[config.mk]
export PLATFORM = ihp-sg13g2
export DESIGN_NAME = ib_down_output_buffer_flat
export DESIGN_NICKNAME = d
export VERILOG_FILES = /design/src/rtl/ib_down_output_buffer_if.sv /design/src/rtl/ib_down_output_buffer.sv /design/src/flat_wrapper.sv
export SDC_FILE = /design/constraint.sdc
export NUM_CORES = 1
export LEC_CHECK = 0
export ABC_AREA = 1
export ABC_CLOCK_PERIOD_IN_PS = 2400
export BUFFER_PORTS_ARGS = -buffer_cell sg13g2_buf_2
export CORE_MARGIN = 22
export CORE_UTILIZATION = 45
export DETAILED_ROUTE_END_ITERATION = 16
export GPL_ROUTABILITY_DRIVEN = 0
export HOLD_SLACK_MARGIN = 0.12
export PLACE_DENSITY = 0.7
export SKIP_LAST_GASP = 1
export SLEW_MARGIN = 20
export SYNTH_ARGS = -nofsm -noshare
export SYNTH_HDL_FRONTEND = slang
export SYNTH_SLANG_ARGS = --single-unit
[constraint.sdc]
create_clock -name clk -period 2.4 [get_ports clk]
set_clock_uncertainty 0.2 [all_clocks]
set_input_delay 0.48 -clock clk [delete_from_list [all_inputs] [get_ports clk]]
set_output_delay 0.48 -clock clk [all_outputs]
set_load 0.02 [all_outputs]
[src/rtl/ib_down_output_buffer_if.sv]
// Purpose : word-level bus of the 8-bit downstream internal bus (data, SOP/EOP, active-low handshake).
// Latency : none, signal bundle only.
// Backpressure: dst_rdy_n from the sink stalls the source; a word moves when src_rdy_n=0 and dst_rdy_n=0.
//
// Modports: master drives data/sop_n/eop_n/src_rdy_n and samples dst_rdy_n; slave is the mirror.
interface ib_down_output_buffer_if #(
    parameter int DATA_WIDTH = 8
);
    logic [DATA_WIDTH-1:0] data;
    logic                  sop_n;
    logic                  eop_n;
    logic                  src_rdy_n;
    logic                  dst_rdy_n;

    modport master (output data, output sop_n, output eop_n, output src_rdy_n, input dst_rdy_n);
    modport slave  (input data, input sop_n, input eop_n, input src_rdy_n, output dst_rdy_n);
endinterface

[src/rtl/ib_down_output_buffer.sv]
// Purpose : framed FIFO between the internal bus transformer down port and the 8-bit endpoint; flags input framing errors.
// Latency : a word accepted on edge n is visible on out_bus after edge n (earliest read on edge n+1); no pass-through.
// Backpressure: in_bus.dst_rdy_n=1 only when full, out_bus.src_rdy_n=1 only when empty; both from registered count.
//
// Ports: clk, rst (async, active high); in_bus (slave: words from the transformer);
//        out_bus (master: words to the endpoint); frame_err (sticky framing violation);
//        pkt_cnt (EOP words delivered, only counts when IB_DOWN_BUF_STATS_EN is defined, else tied to 0).
module ib_down_output_buffer #(
    parameter int DATA_WIDTH = 8,
    parameter int ITEMS      = 4
) (
    input  logic                    clk,
    input  logic                    rst,
    ib_down_output_buffer_if.slave  in_bus,
    ib_down_output_buffer_if.master out_bus,
    output logic                    frame_err,
    output logic [15:0]             pkt_cnt
);
    localparam int CNT_W = $clog2(ITEMS + 1);
    localparam int PTR_W = (ITEMS > 1) ? $clog2(ITEMS) : 1;
    localparam logic [PTR_W-1:0] LAST_PTR = PTR_W'(ITEMS - 1);
    localparam logic [CNT_W-1:0] FULL_CNT = CNT_W'(ITEMS);

    // Framing flags are stored active high; inversion happens at the output.
    typedef struct packed {
        logic [DATA_WIDTH-1:0] data;
        logic                  sop;
        logic                  eop;
    } entry_t;

    typedef enum logic {IDLE, IN_PKT} state_t;

    entry_t           mem [ITEMS];
    logic [PTR_W-1:0] wr_ptr;
    logic [PTR_W-1:0] rd_ptr;
    logic [CNT_W-1:0] count;
    logic             full;
    logic             empty;
    logic             wr_en;
    logic             rd_en;
    logic             in_sop;
    logic             in_eop;
    state_t           state;
    state_t           state_nxt;
    logic             err_set;

    assign full   = (count == FULL_CNT);
    assign empty  = (count == '0);
    assign in_sop = ~in_bus.sop_n;
    assign in_eop = ~in_bus.eop_n;

    // A full buffer refuses writes even when a read frees a slot this cycle,
    // keeping the input handshake independent of the output side.
    assign wr_en = ~in_bus.src_rdy_n & ~full;
    assign rd_en = ~empty & ~out_bus.dst_rdy_n;

    assign in_bus.dst_rdy_n  = full;
    assign out_bus.src_rdy_n = empty;
    assign out_bus.data      = mem[rd_ptr].data;
    assign out_bus.sop_n     = ~mem[rd_ptr].sop;
    assign out_bus.eop_n     = ~mem[rd_ptr].eop;

    // Storage is cleared on reset so the output word returns to data 0, SOP/EOP inactive.
    always_ff @(posedge clk or posedge rst) begin
        if (rst) begin
            for (int i = 0; i < ITEMS; i++) begin
                mem[i] <= '0;
            end
        end else if (wr_en) begin
            mem[wr_ptr] <= '{data: in_bus.data, sop: in_sop, eop: in_eop};
        end
    end

    always_ff @(posedge clk or posedge rst) begin
        if (rst) begin
            wr_ptr <= '0;
            rd_ptr <= '0;
            count  <= '0;
        end else begin
            if (wr_en) begin
                wr_ptr <= (wr_ptr == LAST_PTR) ? '0 : wr_ptr + PTR_W'(1);
            end
            if (rd_en) begin
                rd_ptr <= (rd_ptr == LAST_PTR) ? '0 : rd_ptr + PTR_W'(1);
            end
            case ({wr_en, rd_en})
                2'b10:   count <= count + CNT_W'(1);
                2'b01:   count <= count - CNT_W'(1);
                default: count <= count;
            endcase
        end
    end

    // Framing checker: only accepted words advance it.
    always_ff @(posedge clk or posedge rst) begin
        if (rst) begin
            state     <= IDLE;
            frame_err <= 1'b0;
        end else begin
            state <= state_nxt;
            if (err_set) begin
                frame_err <= 1'b1;
            end
        end
    end

    always_comb begin
        state_nxt = state;
        err_set   = 1'b0;
        if (wr_en) begin
            case (state)
                IDLE: begin
                    // Missing SOP is flagged but the word still opens a packet.
                    err_set   = ~in_sop;
                    state_nxt = in_eop ? IDLE : IN_PKT;
                end
                IN_PKT: begin
                    // SOP inside a packet is flagged and restarts the packet.
                    err_set   = in_sop;
                    state_nxt = in_eop ? IDLE : IN_PKT;
                end
                default: begin
                    state_nxt = IDLE;
                end
            endcase
        end
    end

`ifdef IB_DOWN_BUF_STATS_EN
    always_ff @(posedge clk or posedge rst) begin
        if (rst) begin
            pkt_cnt <= '0;
        end else if (rd_en && mem[rd_ptr].eop) begin
            pkt_cnt <= pkt_cnt + 16'd1;
        end
    end
`else
    assign pkt_cnt = '0;
`endif
endmodule

[src/flat_wrapper.sv]
// flat-port wrapper written by rule: the top's interface ports become plain ports
module ib_down_output_buffer_flat 
#(
    parameter int DATA_WIDTH = 8,
    parameter int ITEMS      = 4
)
  (clk, rst, frame_err, pkt_cnt, in_bus_data, in_bus_sop_n, in_bus_eop_n, in_bus_src_rdy_n, in_bus_dst_rdy_n, out_bus_data, out_bus_sop_n, out_bus_eop_n, out_bus_src_rdy_n, out_bus_dst_rdy_n);
  ib_down_output_buffer_if #(.DATA_WIDTH(DATA_WIDTH)) in_bus_i ();
  ib_down_output_buffer_if #(.DATA_WIDTH(DATA_WIDTH)) out_bus_i ();
  input  logic clk;
  input  logic rst;
  output logic frame_err;
  output logic [15:0] pkt_cnt;
  input wire logic [$bits(in_bus_i.data)-1:0] in_bus_data;
  input wire logic [$bits(in_bus_i.sop_n)-1:0] in_bus_sop_n;
  input wire logic [$bits(in_bus_i.eop_n)-1:0] in_bus_eop_n;
  input wire logic [$bits(in_bus_i.src_rdy_n)-1:0] in_bus_src_rdy_n;
  output wire logic [$bits(in_bus_i.dst_rdy_n)-1:0] in_bus_dst_rdy_n;
  output wire logic [$bits(out_bus_i.data)-1:0] out_bus_data;
  output wire logic [$bits(out_bus_i.sop_n)-1:0] out_bus_sop_n;
  output wire logic [$bits(out_bus_i.eop_n)-1:0] out_bus_eop_n;
  output wire logic [$bits(out_bus_i.src_rdy_n)-1:0] out_bus_src_rdy_n;
  input wire logic [$bits(out_bus_i.dst_rdy_n)-1:0] out_bus_dst_rdy_n;
  assign in_bus_i.data = in_bus_data;
  assign in_bus_i.sop_n = in_bus_sop_n;
  assign in_bus_i.eop_n = in_bus_eop_n;
  assign in_bus_i.src_rdy_n = in_bus_src_rdy_n;
  assign in_bus_dst_rdy_n = in_bus_i.dst_rdy_n;
  assign out_bus_data = out_bus_i.data;
  assign out_bus_sop_n = out_bus_i.sop_n;
  assign out_bus_eop_n = out_bus_i.eop_n;
  assign out_bus_src_rdy_n = out_bus_i.src_rdy_n;
  assign out_bus_i.dst_rdy_n = out_bus_dst_rdy_n;
  ib_down_output_buffer #(.DATA_WIDTH(DATA_WIDTH), .ITEMS(ITEMS)) u_core (.clk(clk), .rst(rst), .in_bus(in_bus_i), .out_bus(out_bus_i), .frame_err(frame_err), .pkt_cnt(pkt_cnt));
endmodule
==> impl_results.md, run 1 <==
- Status: complete, no violations
- Wire length per cell: 23.0 µm
- Post-route setup TNS: 0 ns
- Max-fanout violation count: 0
- CP Launch Point: u_core.rd_ptr[0]$_DFFE_PP0P_
- Site row count: 25
- Hold Path Class: reg2reg
- DRT antenna net count: 0
- Vias: 1969
- Final hold vios: 0
- #FFs+latches synth: 49
- Worst-path cell chain: inv_1 -> buf_1 -> buf_1 -> nand2_1 -> a22oi_1 -> buf_2
- Part of the power in registers: 51.9%
- Worst setup EP type: primary output
- Htree depth: 3
- Initial drt markers: 86
- Die Area: 0.0199 mm²
- Largest cells by area after synthesis: dfrbpq_1 (57%), nand2_1 (10%), o21ai_1 (9.4%)
- Pint: 2.40 mW
- Synthesis Warnings: 1
- Wire length of the first global-routing pass: 12800 µm
- Placed cell count: 298
- Slew @ Worst Pin: 0.349 ns
- Number of global-route vias before repair: 2002
- Top delay family on crit path: buffers and inverters
- Yosys top cell area share: 56.6%
- Setup violations, final: 0
- Routed Wire Length: 8200 µm
- CP max stage cell: dfrbpq_1
- Post-synthesis cell count: 265
- RSZ-0062 raised after global routing: no
- Maximum clock frequency: 528 MHz
- DRC Markers: 0
- Register area: 0.00240 mm²
- Buffers added on ports: 26
- Critical Path RT: 1.72 ns
- TritonCTS Buffers: 9
- Slew Limit Fails: 0
- Seq/Total Area, Yosys: 56.6%
- Vias per Instance: 5.53
- Area leader, netlist: dfrbpq_1
- Reg clk slew, reported paths: 0.05 ns
- CP startpoint kind: flop
- Core ar.: 0.00916 mm²
- Post-DP HPWL: 5710 µm
- Static leakage: 270 nW
- Number of max-cap violations: 0
- Layout Nets: 365
- Final setup margin: 0.504 ns
- Finished Layout Cells: 356
- N_diodes: 0
- Layout cell share with drive strength beyond 1: 12.6%
- Min Hold Slack: 0.117 ns
- Fillers: 505
- Clock power share: 10.0%
- Pin count of the biggest net entering global routing: 9
- Synth cell types: 21
- CP Class: reg2out
- Sw Share: 28.0%
- Grt ovf: 0
- CTS Sinks: 49
- Area Overhead vs Synth: 26.0%
- Min Clock Period, post-route: 1.90 ns
- Critical path peak fanout: 8
- Clock root cell: buf_4
- Critical Path Max Stage Delay: 0.23 ns
- Initial Utilization: 46.3%
- CTS tree: done
- PD cells: 623 mW/mm²
- I/O pin total: 43
- Crit path arrival time: 1.22 ns
- Post-Syn Area: 0.00424 mm²
- HP Start: u_core.mem[17]$_DFFE_PP0P_
- Die extent in x: 141 µm
- Initial antenna violation count: 0
- Post-CTS Setup Inserts: 0
- CP Buf/Inv Count: 4
- Clock latency at the later pin of the worst-skew pair: 0.24 ns
- GRT Util Overall: 5.82%
- Final period util: 79.0%
- Tapcell count: 0
- Reg-to-reg critical path startpoint: u_core.count[1]$_DFFE_PP0P_
- Most used cell, CP: buf_1
- Multi-input gate area: 0.00146 mm²
- Place WS: 0.659 ns
- Peak supply drop: 6950 µV
- Combinational power share: 38.1%
- Die Y: 141 µm
- Slew Limit Headroom: 86.1%
- Syn_area_per_cell: 16.0 µm²
- Net switching power figure: 0.933 mW
- Drt first pass iters: 4
- Longest Clk Path Bufs: 2
-- cell families after synthesis --
family / after synthesis / synth area share (%)
and+or+nand+nor: 80 / 14.9
buffers and inverters: 52 / 8.89
muxes: 2 / 0.855
DFF: 49 / 56.6
xor gates and xnor gates: 6 / 2.05
AOI/OAI and AO/OA: 75 / 16.6
other: 1 / 0.171
-- per-layer routing --
layer | share of wire, % | vias up | wire (µm) | track usage (%)
Metal2 | 57 | 897 | 4640 | 15.3
Metal1 | - | 1053 | - | -
Metal5 | 0 | - | 0 | 0
Metal4 | 1.2 | 0 | 96 | 0
Metal3 | 42 | 19 | 3460 | 8.82
-- per-stage QoR --
stage	cell area [µm²]	util, %	total power, mW
2_1_floorplan	4350	-	2.38
3_3_place_gp	4490	49.0	2.63
3_5_place_dp	4490	49.0	2.66
4_1_cts	5350	58.3	3.33
5_1_grt	5350	58.3	3.52
6_report	5350	58.3	3.33
-- Yosys cell counts --
cell and instances:
nand2_1 61, dfrbpq_1 49, o21ai_1 44, inv_1 22, a21oi_1 21, buf_1 20, a22oi_1 8, nand2_2 7
nand3_1 7, buf_2 6, xnor2_1 5, buf_4 4, mux2_1 2, nor2_1 2, a21o_1 1, a21oi_2 1
and2_1 1, nand2b_2 1, nor2_2 1, tielo 1, xor2_1 1
-- cells in the final DEF (no fill, tap or decap) --
cell	n
dfrbpq_1	49
tielo	16
inv_1	29
xor2_1	1
xnor2_1	5
mux2_1	2
a21oi_2	1
a22oi_1	8
a21o_1	1
nand2b_2	1
and2_1	1
buf_1	22
nor2_2	1
nor2_1	2
nand2_2	7
o21ai_1	44
buf_4	9
nand3_1	7
buf_2	26
nand2_1	61
dlygate4sd3_1	42
a21oi_1	21
-- registers in the layout, indices dropped and copies added (netlist names) --
| signal | cells |
|---|---|
| u_core.count | 3 |
| u_core.frame_err | 1 |
| u_core.mem | 40 |
| u_core.rd_ptr | 2 |
| u_core.state | 1 |
| u_core.wr_ptr | 2 |
-- worst paths after layout --
check                                             end  slack [ns]  cells after the start
max                                   out_bus_data[5]        0.50                      6
min                        u_core.mem[17]$_DFFE_PP0P_        0.12                      2
max reg2reg                u_core.mem[16]$_DFFE_PP0P_        0.89                      5
min reg2reg                u_core.mem[17]$_DFFE_PP0P_        0.12                      2
max in group asynchronous  u_core.mem[35]$_DFFE_PP0P_        1.14                      4
min in group asynchronous    u_core.state$_DFFE_PP0P_        0.30                      2
-- power by group through the flow --
stage / sequential (mW) / clock, mW / combinational, mW
CTS: 1.72 / 0.337 / 1.27
detailed placement: 1.77 / 0 / 0.897
global placement: 1.76 / 0 / 0.869
floorplan: 1.71 / 0 / 0.663
global route: 1.75 / 0.369 / 1.39
finish: 1.73 / 0.331 / 1.27
-- area by class of cell --
class / instances / share of cell area (%)
repair buffers: 90 / 20.2
flip-flops and latches: 49 / 44.9
clock buffers: 9 / 2.44
multi-input cells: 163 / 27.3
clock inverters: 7 / 0.713
inverters: 22 / 2.24
tie cells: 16 / 2.17
-- repair_timing --
action                                  4_1_cts  5_1_grt
hold buffers                                 42        0
gates resized for setup                       0        0
endpoints found under the hold margin        42        0
endpoints found under the setup margin        0        0
-- worst min-delay path: cells and delay by family (launching register included) --
| family | cells | cell delay [ns] |
|---|---|---|
| compound gates | 1 | 0.05 |
| simple gates | 1 | 0.04 |
| flops | 1 | 0.20 |
(Power assumes the default switching activity.)
==> inputs of run 2 (changes only) <==
--- a/config.mk
+++ b/config.mk
@@ -5,15 +5,15 @@
 export SDC_FILE = /design/constraint.sdc
 export NUM_CORES = 1
 export LEC_CHECK = 0
-export ABC_AREA = 1
-export ABC_CLOCK_PERIOD_IN_PS = 2400
+export ABC_AREA = 0
+export ABC_CLOCK_PERIOD_IN_PS = 1500
 export BUFFER_PORTS_ARGS = -buffer_cell sg13g2_buf_2
 export CORE_MARGIN = 22
 export CORE_UTILIZATION = 45
 export DETAILED_ROUTE_END_ITERATION = 16
 export GPL_ROUTABILITY_DRIVEN = 0
 export HOLD_SLACK_MARGIN = 0.12
-export PLACE_DENSITY = 0.7
+export PLACE_DENSITY = 0.72
 export SKIP_LAST_GASP = 1
 export SLEW_MARGIN = 20
 export SYNTH_ARGS = -nofsm -noshare
==> constraint.sdc (replaced) <==
create_clock -name clk -period 1.5 [get_ports clk]
set_clock_uncertainty 0.2 [all_clocks]
set_input_delay 0.3 -clock clk [delete_from_list [all_inputs] [get_ports clk]]
set_output_delay 0.3 -clock clk [all_outputs]
set_load 0.02 [all_outputs]
==> impl_results.md, run 2 <==
- Max-fanout violation count: 0 (unchanged)
- DRT antenna net count: 0 (unchanged)
- Slew @ Worst Pin: 0.255 ns (was 0.349 ns)
- Reg-to-reg critical path startpoint: u_core.count[1]$_DFFE_PP0P_ (unchanged)
- Top reg by flops: u_core.mem (unchanged)
- I/O pin total: 43 (unchanged)
- Area Overhead vs Synth: 18.0% (was 26.0%)
- Final period util: 96.5%
- Syn_area_per_cell: 24.6 µm² (was 16.0 µm²)
- Layout cell share with drive strength beyond 1: 19.6% (was 12.6%)
- Most common cell after layout, fill and taps aside: dfrbpq_1 (was nand2_1)
- Tapcell count: 0 (unchanged)
- Layout Nets: 254 (was 365)
- Wire length per cell: 27.5 µm (was 23.0 µm)
- Peak supply drop: 3670 µV (was 6950 µV)
- Post-DP Area: 0.00449 mm² (about the same)
- Critical path peak fanout: 7 (was 8)
- Post-CTS Setup Inserts: 0 (unchanged)
- CP Launch Point: u_core.count[1]$_DFFE_PP0P_ (was u_core.rd_ptr[0]$_DFFE_PP0P_)
- PD cells: 1030 mW/mm² (was 623 mW/mm²)
- Critical Path Max Stage Delay: 0.38 ns (was 0.23 ns)
- Net switching power figure: 1.24 mW (was 0.933 mW)
- CTS Sinks: 49 (unchanged)
- Post-DP HPWL: 4960 µm (was 5710 µm)
- Post-synthesis cell count: 170 (was 265)
- Most frequent cells in the layout: dfrbpq_1 (49), mux2_1 (36), buf_2 (31) (was nand2_1 (61), dfrbpq_1 (49), o21ai_1 (44))
- DRC Markers: 0 (unchanged)
- CP max stage cell: dlygate4sd3_1 (was dfrbpq_1)
- Combinational power share: 33.8% (was 38.1%)
- Site row count: 25 (unchanged)
- Die Y: 140 µm (was 141 µm)
- Clock root cell: buf_4 (unchanged)
- Wire length of the first global-routing pass: 10500 µm (was 12800 µm)
- Drt first pass iters: 4 (unchanged)
- Status: complete, no violations (unchanged)
- Sw Share: 24.2% (was 28.0%)
- Static leakage: 294 nW (was 270 nW)
- Design Area, Final: 0.00494 mm² (was 0.00535 mm²)
- Most used cell, CP: a21oi_1 (was buf_1)
- #FFs+latches synth: 49 (unchanged)
- Largest regs: u_core.mem x40, u_core.count x3 (unchanged)
- Initial antenna violation count: 0 (unchanged)
- CP startpoint kind: flop (unchanged)
- Routed Wire Length: 6740 µm (was 8200 µm)
- Post-Syn Area: 0.00419 mm² (was 0.00424 mm²)
- Number of global-route vias before repair: 1609 (was 2002)
- Longest Clk Path Bufs: 2 (unchanged)
- Clock power share: 10.4% (was 10.0%)
- HP Start: u_core.mem[25]$_DFFE_PP0P_ (was u_core.mem[17]$_DFFE_PP0P_)
- Die extent in x: 140 µm (was 141 µm)
- Maximum clock frequency: 691 MHz
- Crit path arrival time: 1.36 ns (was 1.22 ns)
- Final hold vios: 0 (unchanged)
- Die Area: 0.0197 mm² (was 0.0199 mm²)
- CP Class: reg2reg (was reg2out)
- CTS tree: done (unchanged)
- Area leader, netlist: dfrbpq_1 (unchanged)
- TritonCTS Buffers: 9 (unchanged)
- Clock latency at the later pin of the worst-skew pair: 0.23 ns (was 0.24 ns)
- Top-count cell post-synth: dfrbpq_1 (was nand2_1)
- Critical Path RT: 1.42 ns (was 1.72 ns)
- Synth cell types: 29 (was 21)
- Yosys top cell area share: 57.3% (was 56.6%)
- RSZ-0062 raised after global routing: yes (was no)
- Setup violations, final: 0 (unchanged)
- Fillers: 464 (was 505)
- Min Hold Slack: 0.120 ns (was 0.117 ns)
- Worst setup EP type: flop (was primary output)
- Part of the power in registers: 55.8% (was 51.9%)
- Most used DFF post-synth: dfrbpq_1 (unchanged)
- Number of flip-flops in the largest register: 40 (unchanged)
- Min Clock Period, post-route: 1.45 ns
- Pin count of the biggest net entering global routing: 9 (unchanged)
- Slew Limit Fails: 0 (unchanged)
- Core ar.: 0.00907 mm² (was 0.00916 mm²)
- N_diodes: 0 (unchanged)
- Initial Utilization: 46.1% (was 46.3%)
- Buffers added on ports: 26 (unchanged)
- Largest cells by area after synthesis: dfrbpq_1 (57%), mux2_1 (16%), mux4_1 (9.1%) (was dfrbpq_1 (57%), nand2_1 (10%), o21ai_1 (9.4%))
- GRT Util Overall: 4.99% (was 5.82%)
- Seq/Total Area, Yosys: 57.3% (was 56.6%)
- Worst-path cell chain: nor2_2 -> a21oi_1 -> buf_2 -> nor2_1 -> a21oi_1 -> dlygate4sd3_1 (was inv_1 -> buf_1 -> buf_1 -> nand2_1 -> a22oi_1 -> buf_2)
- Slew Limit Headroom: 89.8% (was 86.1%)
- Top post-synthesis cells by count: dfrbpq_1 (49), mux2_1 (36), buf_1 (17) (was nand2_1 (61), dfrbpq_1 (49), o21ai_1 (44))
- Hold Path Class: reg2reg (unchanged)
- Number of max-cap violations: 0 (unchanged)
- Grt ovf: 0 (unchanged)
- Vias per Instance: 5.65 (was 5.53)
- Synthesis Warnings: 1 (unchanged)
- Reg clk slew, reported paths: 0.05 ns (about the same)
- Vias: 1385 (was 1969)
- Htree depth: 3 (unchanged)
- Initial drt markers: 74 (was 86)
- Pint: 3.87 mW (was 2.40 mW)
## run 2: changes by cell type in the layout (fill, tap and decap cells not counted), moves of 5 or more
cell and delta:
mux4_1 +10, buf_2 +5, mux2_1 +34, nand3_1 -6
dlygate4sd3_1 -26, nand2_1 -58, inv_1 -16, nand2_2 -7
a21oi_1 -14, o21ai_1 -42, a22oi_1 -6
## run 2: layout make-up
cell class	count	area (µm²)	share of cell area (%)
multi-input combinational	89	1500	30.3
sequential	49	2400	48.6
timing repair buffer	68	717	14.5
inverter	7	39.9	0.808
clock buffer	9	131	2.65
tie	16	116	2.35
clock inverter	7	38.1	0.771
## run 2: power groups by stage
stage	registers [mW]	logic (mW)	clock network [mW]
final	2.85	1.73	0.530
after floorplan	2.80	1.30	0
after global routing	2.90	1.85	0.583
after global placement	2.87	1.63	0
after detailed placement	2.88	1.65	0
after CTS	2.85	1.73	0.538
## run 2: worst paths after layout
| check | cells past startpoint | slack [ns] | end |
|---|---|---|---|
| min in group asynchronous | 3 | 0.49 | u_core.mem[6]$_DFFE_PP0P_ |
| worst min-delay path | 1 | 0.12 | u_core.mem[25]$_DFFE_PP0P_ |
| worst max register to register | 6 | 0.05 | u_core.mem[0]$_DFFE_PP0P_ |
| max in group asynchronous | 5 | 0.25 | u_core.mem[27]$_DFFE_PP0P_ |
| worst min register to register | 1 | 0.12 | u_core.mem[25]$_DFFE_PP0P_ |
| worst max-delay path | 6 | 0.05 | u_core.mem[0]$_DFFE_PP0P_ |
## run 2: stage by stage
step	utilization (%)	setup TNS (ns)	worst slack [ns]	power (mW)	cells
final	54.4	0	0.0525	5.10	245
after global routing	54.4	-0.0308	-0.0186	5.33	245
after global placement	49.5	0	0.193	4.50	213
after CTS	54.3	0	0.0193	5.13	245
after floorplan	-	0	0.235	4.11	185
after detailed placement	49.5	0	0.177	4.53	213
## run 2: kinds of logic after synthesis
family,count (synthesis),synth area share [%]
buf+inv,31,6.72
mux,47,25.2
simple gates,22,5.03
xor+xnor,7,2.43
compound gates,13,3.12
other cells,1,0.173
flops,49,57.3
## run 2: critical path: cells and delay by family, from the launching register on
family,cells,cell delay [ns]
AO/OA/AOI/OAI,2,0.19
buffers and inverters,2,0.53
AND/OR/NAND/NOR,2,0.14
flip-flops,1,0.26
## run 2: what timing repair did
item	CTS	global route
resized for setup	2	4
endpoints found under the hold margin	41	0
hold buffers	16	0
setup endpoints to repair	4	9
## run 2: layer usage
metal	vias to the layer above	routed length, µm	global-route usage (%)
Metal1	760	-	-
Metal5	-	0	0
Metal4	0	18	0
Metal3	3	3390	8.84
Metal2	622	3330	11.4
==> inputs of run 3 (changes only) <==
--- a/config.mk
+++ b/config.mk
@@ -13,7 +13,9 @@
 export DETAILED_ROUTE_END_ITERATION = 16
 export GPL_ROUTABILITY_DRIVEN = 0
 export HOLD_SLACK_MARGIN = 0.12
+export MAX_ROUTING_LAYER = Metal4
 export PLACE_DENSITY = 0.72
+export SKIP_CTS_REPAIR_TIMING = 1
 export SKIP_LAST_GASP = 1
 export SLEW_MARGIN = 20
 export SYNTH_ARGS = -nofsm -noshare
==> impl_results.md, run 3 (synthesized netlist as in run 2, its figures left out) <==
- Wire length of the first global-routing pass: 10200 µm (was 10500 µm)
- Most frequent cells in the layout: dfrbpq_1 (49), mux2_1 (36), buf_2 (30) (was dfrbpq_1 (49), mux2_1 (36), buf_2 (31))
- Critical Path RT: 1.00 ns (was 1.42 ns)
- CTS Sinks: 49 (unchanged)
- Metal3 Wirelength: 3380 µm (was 3390 µm)
- Worst flop-to-flop path endpoint: u_core.mem[20]$_DFFE_PP0P_ (was u_core.mem[0]$_DFFE_PP0P_)
- Buffers added on ports: 26 (unchanged)
- DRT antenna net count: 0 (unchanged)
- Critical path peak fanout: 6 (was 7)
- Final hold vios: 0 (unchanged)
- Initial antenna violation count: 0 (unchanged)
- CP Class: reg2out (was reg2reg)
- Max-fanout violation count: 0 (unchanged)
- CTS tree: done (unchanged)
- Layout Nets: 251 (was 254)
- GRT Util Overall: 6.80% (was 4.99%)
- Number of max-cap violations: 0 (unchanged)
- Worst Hold Path Cells: 2 (was 1)
- Util after Layout: 53.8% (was 54.4%)
- Vias: 1382 (was 1385)
- Tapcell count: 0 (unchanged)
- Top layer in use: Metal3 (was Metal4)
- Status: complete, no violations (unchanged)
- Worst setup EP type: primary output (was flop)
- Drt first pass iters: 4 (unchanged)
- Slew @ Worst Pin: 0.259 ns (was 0.255 ns)
- Htree depth: 3 (unchanged)
- Die Area: 0.0197 mm² (unchanged)
- Top reg by flops: u_core.mem (unchanged)
- Vias per Instance: 5.71 (was 5.65)
- CP startpoint kind: flop (unchanged)
- Longest Clk Path Bufs: 2 (unchanged)
- DRC Markers: 0 (unchanged)
- Number of flip-flops in the largest register: 40 (unchanged)
- Crit path arrival time: 0.95 ns (was 1.36 ns)
- Layout cell share with drive strength beyond 1: 19.0% (was 19.6%)
- HP Start: u_core.mem[0]$_DFFE_PP0P_ (was u_core.mem[25]$_DFFE_PP0P_)
- TritonCTS Buffers: 9 (unchanged)
- Initial drt markers: 65 (was 74)
- Maximum clock frequency: 692 MHz (was 691 MHz)
- Largest regs: u_core.mem x40, u_core.count x3 (unchanged)
- Peak supply drop: 3580 µV (was 3670 µV)
- Die Y: 140 µm (unchanged)
- Cells on worst reg2reg path: 5 (was 6)
- Area Overhead vs Synth: 16.6% (was 18.0%)
- Slew Limit Fails: 0 (unchanged)
- Fillers: 471 (was 464)
- Power Total: 5.04 mW (was 5.10 mW)
- Slew Limit Headroom: 89.7% (was 89.8%)
- Site row count: 25 (unchanged)
- Wire length per cell: 27.5 µm (about the same)
- Routed Wire Length: 6660 µm (was 6740 µm)
- Final period util: 96.3% (was 96.5%)
- Min Clock Period, post-route: 1.45 ns (about the same)
- Core ar.: 0.00907 mm² (unchanged)
- Hold Path Class: reg2reg (unchanged)
- I/O pin total: 43 (unchanged)
- N_diodes: 0 (unchanged)
- Clock latency at the later pin of the worst-skew pair: 0.23 ns (about the same)
- Reg clk slew, reported paths: 0.05 ns (about the same)
- Post-route setup TNS: 0 ns (unchanged)
- Reg-to-reg critical path startpoint: u_core.count[1]$_DFFE_PP0P_ (unchanged)
- RSZ-0062 raised after global routing: yes (unchanged)
- Initial Utilization: 46.1% (unchanged)
- Routed length on Metal2: 3280 µm (was 3330 µm)
- Most common cell after layout, fill and taps aside: dfrbpq_1 (unchanged)
- Post-DP HPWL: 4960 µm (unchanged)
- Die extent in x: 140 µm (unchanged)
- Flop2flop setup slack: 0.20 ns (was 0.05 ns)
- Number of global-route vias before repair: 1537 (was 1609)
- Setup violations, final: 0 (unchanged)
- PD cells: 1030 mW/mm² (about the same)
- Metal4 Routed Length: 0 µm (was 18 µm)
- Clock root cell: buf_4 (unchanged)
- Static leakage: 296 nW (was 294 nW)
- Grt ovf: 0 (unchanged)
- Pin count of the biggest net entering global routing: 9 (unchanged)
- Hold Path End: u_core.mem[0]$_DFFE_PP0P_ (was u_core.mem[25]$_DFFE_PP0P_)
run 3: cell types whose count changed in the layout (fill, tap and decap cells not counted), sizes merged:
cell,previous run,this run
dlygate4sd3,16,13
run 3: area by class of cell:
| class | instances | area [µm²] | share of cell area, % |
|---|---|---|---|
| tie cells | 16 | 116 | 2.38 |
| clock inverters | 7 | 38.1 | 0.781 |
| inverters | 7 | 39.9 | 0.818 |
| clock buffers | 9 | 131 | 2.68 |
| multi-input cells | 89 | 1500 | 30.7 |
| flip-flops and latches | 49 | 2400 | 49.2 |
| repair buffers | 65 | 659 | 13.5 |
run 3: worst max path at each step:
stage | startpoint | to | slack (ns) | cells after the start
final | u_core.rd_ptr[0]$_DFFE_PP0P_ | out_bus_eop_n | 0.05 | 4
after global routing | u_core.rd_ptr[0]$_DFFE_PP0P_ | out_bus_eop_n | -0.004 | 4
after CTS | u_core.rd_ptr[0]$_DFFE_PP0P_ | out_bus_data[7] | -0.05 | 3
after detailed placement | in_bus_src_rdy_n | u_core.mem[39]$_DFFE_PP0P_ | 0.18 | 5
after global placement | in_bus_src_rdy_n | u_core.mem[29]$_DFFE_PP0P_ | 0.19 | 4
after floorplan | u_core.rd_ptr[1]$_DFFE_PP0P_ | out_bus_data[1] | 0.24 | 2
run 3: metal layers:
layer,vias up,global-route usage (%)
Metal3,0,8.65
Metal1,755,-
Metal2,627,11.1
Metal4,0,0
Metal5,-,-
run 3: critical path, stage by stage (launching register included):
cell,delay [ns]
dfrbpq_1,0.19
buf_4,0.14
mux4_1,0.25
inv_1,0.04
buf_2,0.09
run 3: power breakdown:
part	switching [mW]	internal [mW]
Combinational	0.703	0.959
Clock	0.294	0.235
Sequential	0.228	2.62
run 3: per-stage QoR:
stage | instances | setup WS (ns) | hold WS (ns) | cell area, µm²
floorplan | 185 | 0.235 | 0.0811 | 4300
global placement | 213 | 0.193 | 0.0776 | 4490
detailed placement | 213 | 0.177 | 0.0785 | 4490
CTS | 229 | -0.0541 | 0.0159 | 4660
global route | 242 | -0.00395 | 0.122 | 4880
finish | 242 | 0.0549 | 0.109 | 4880
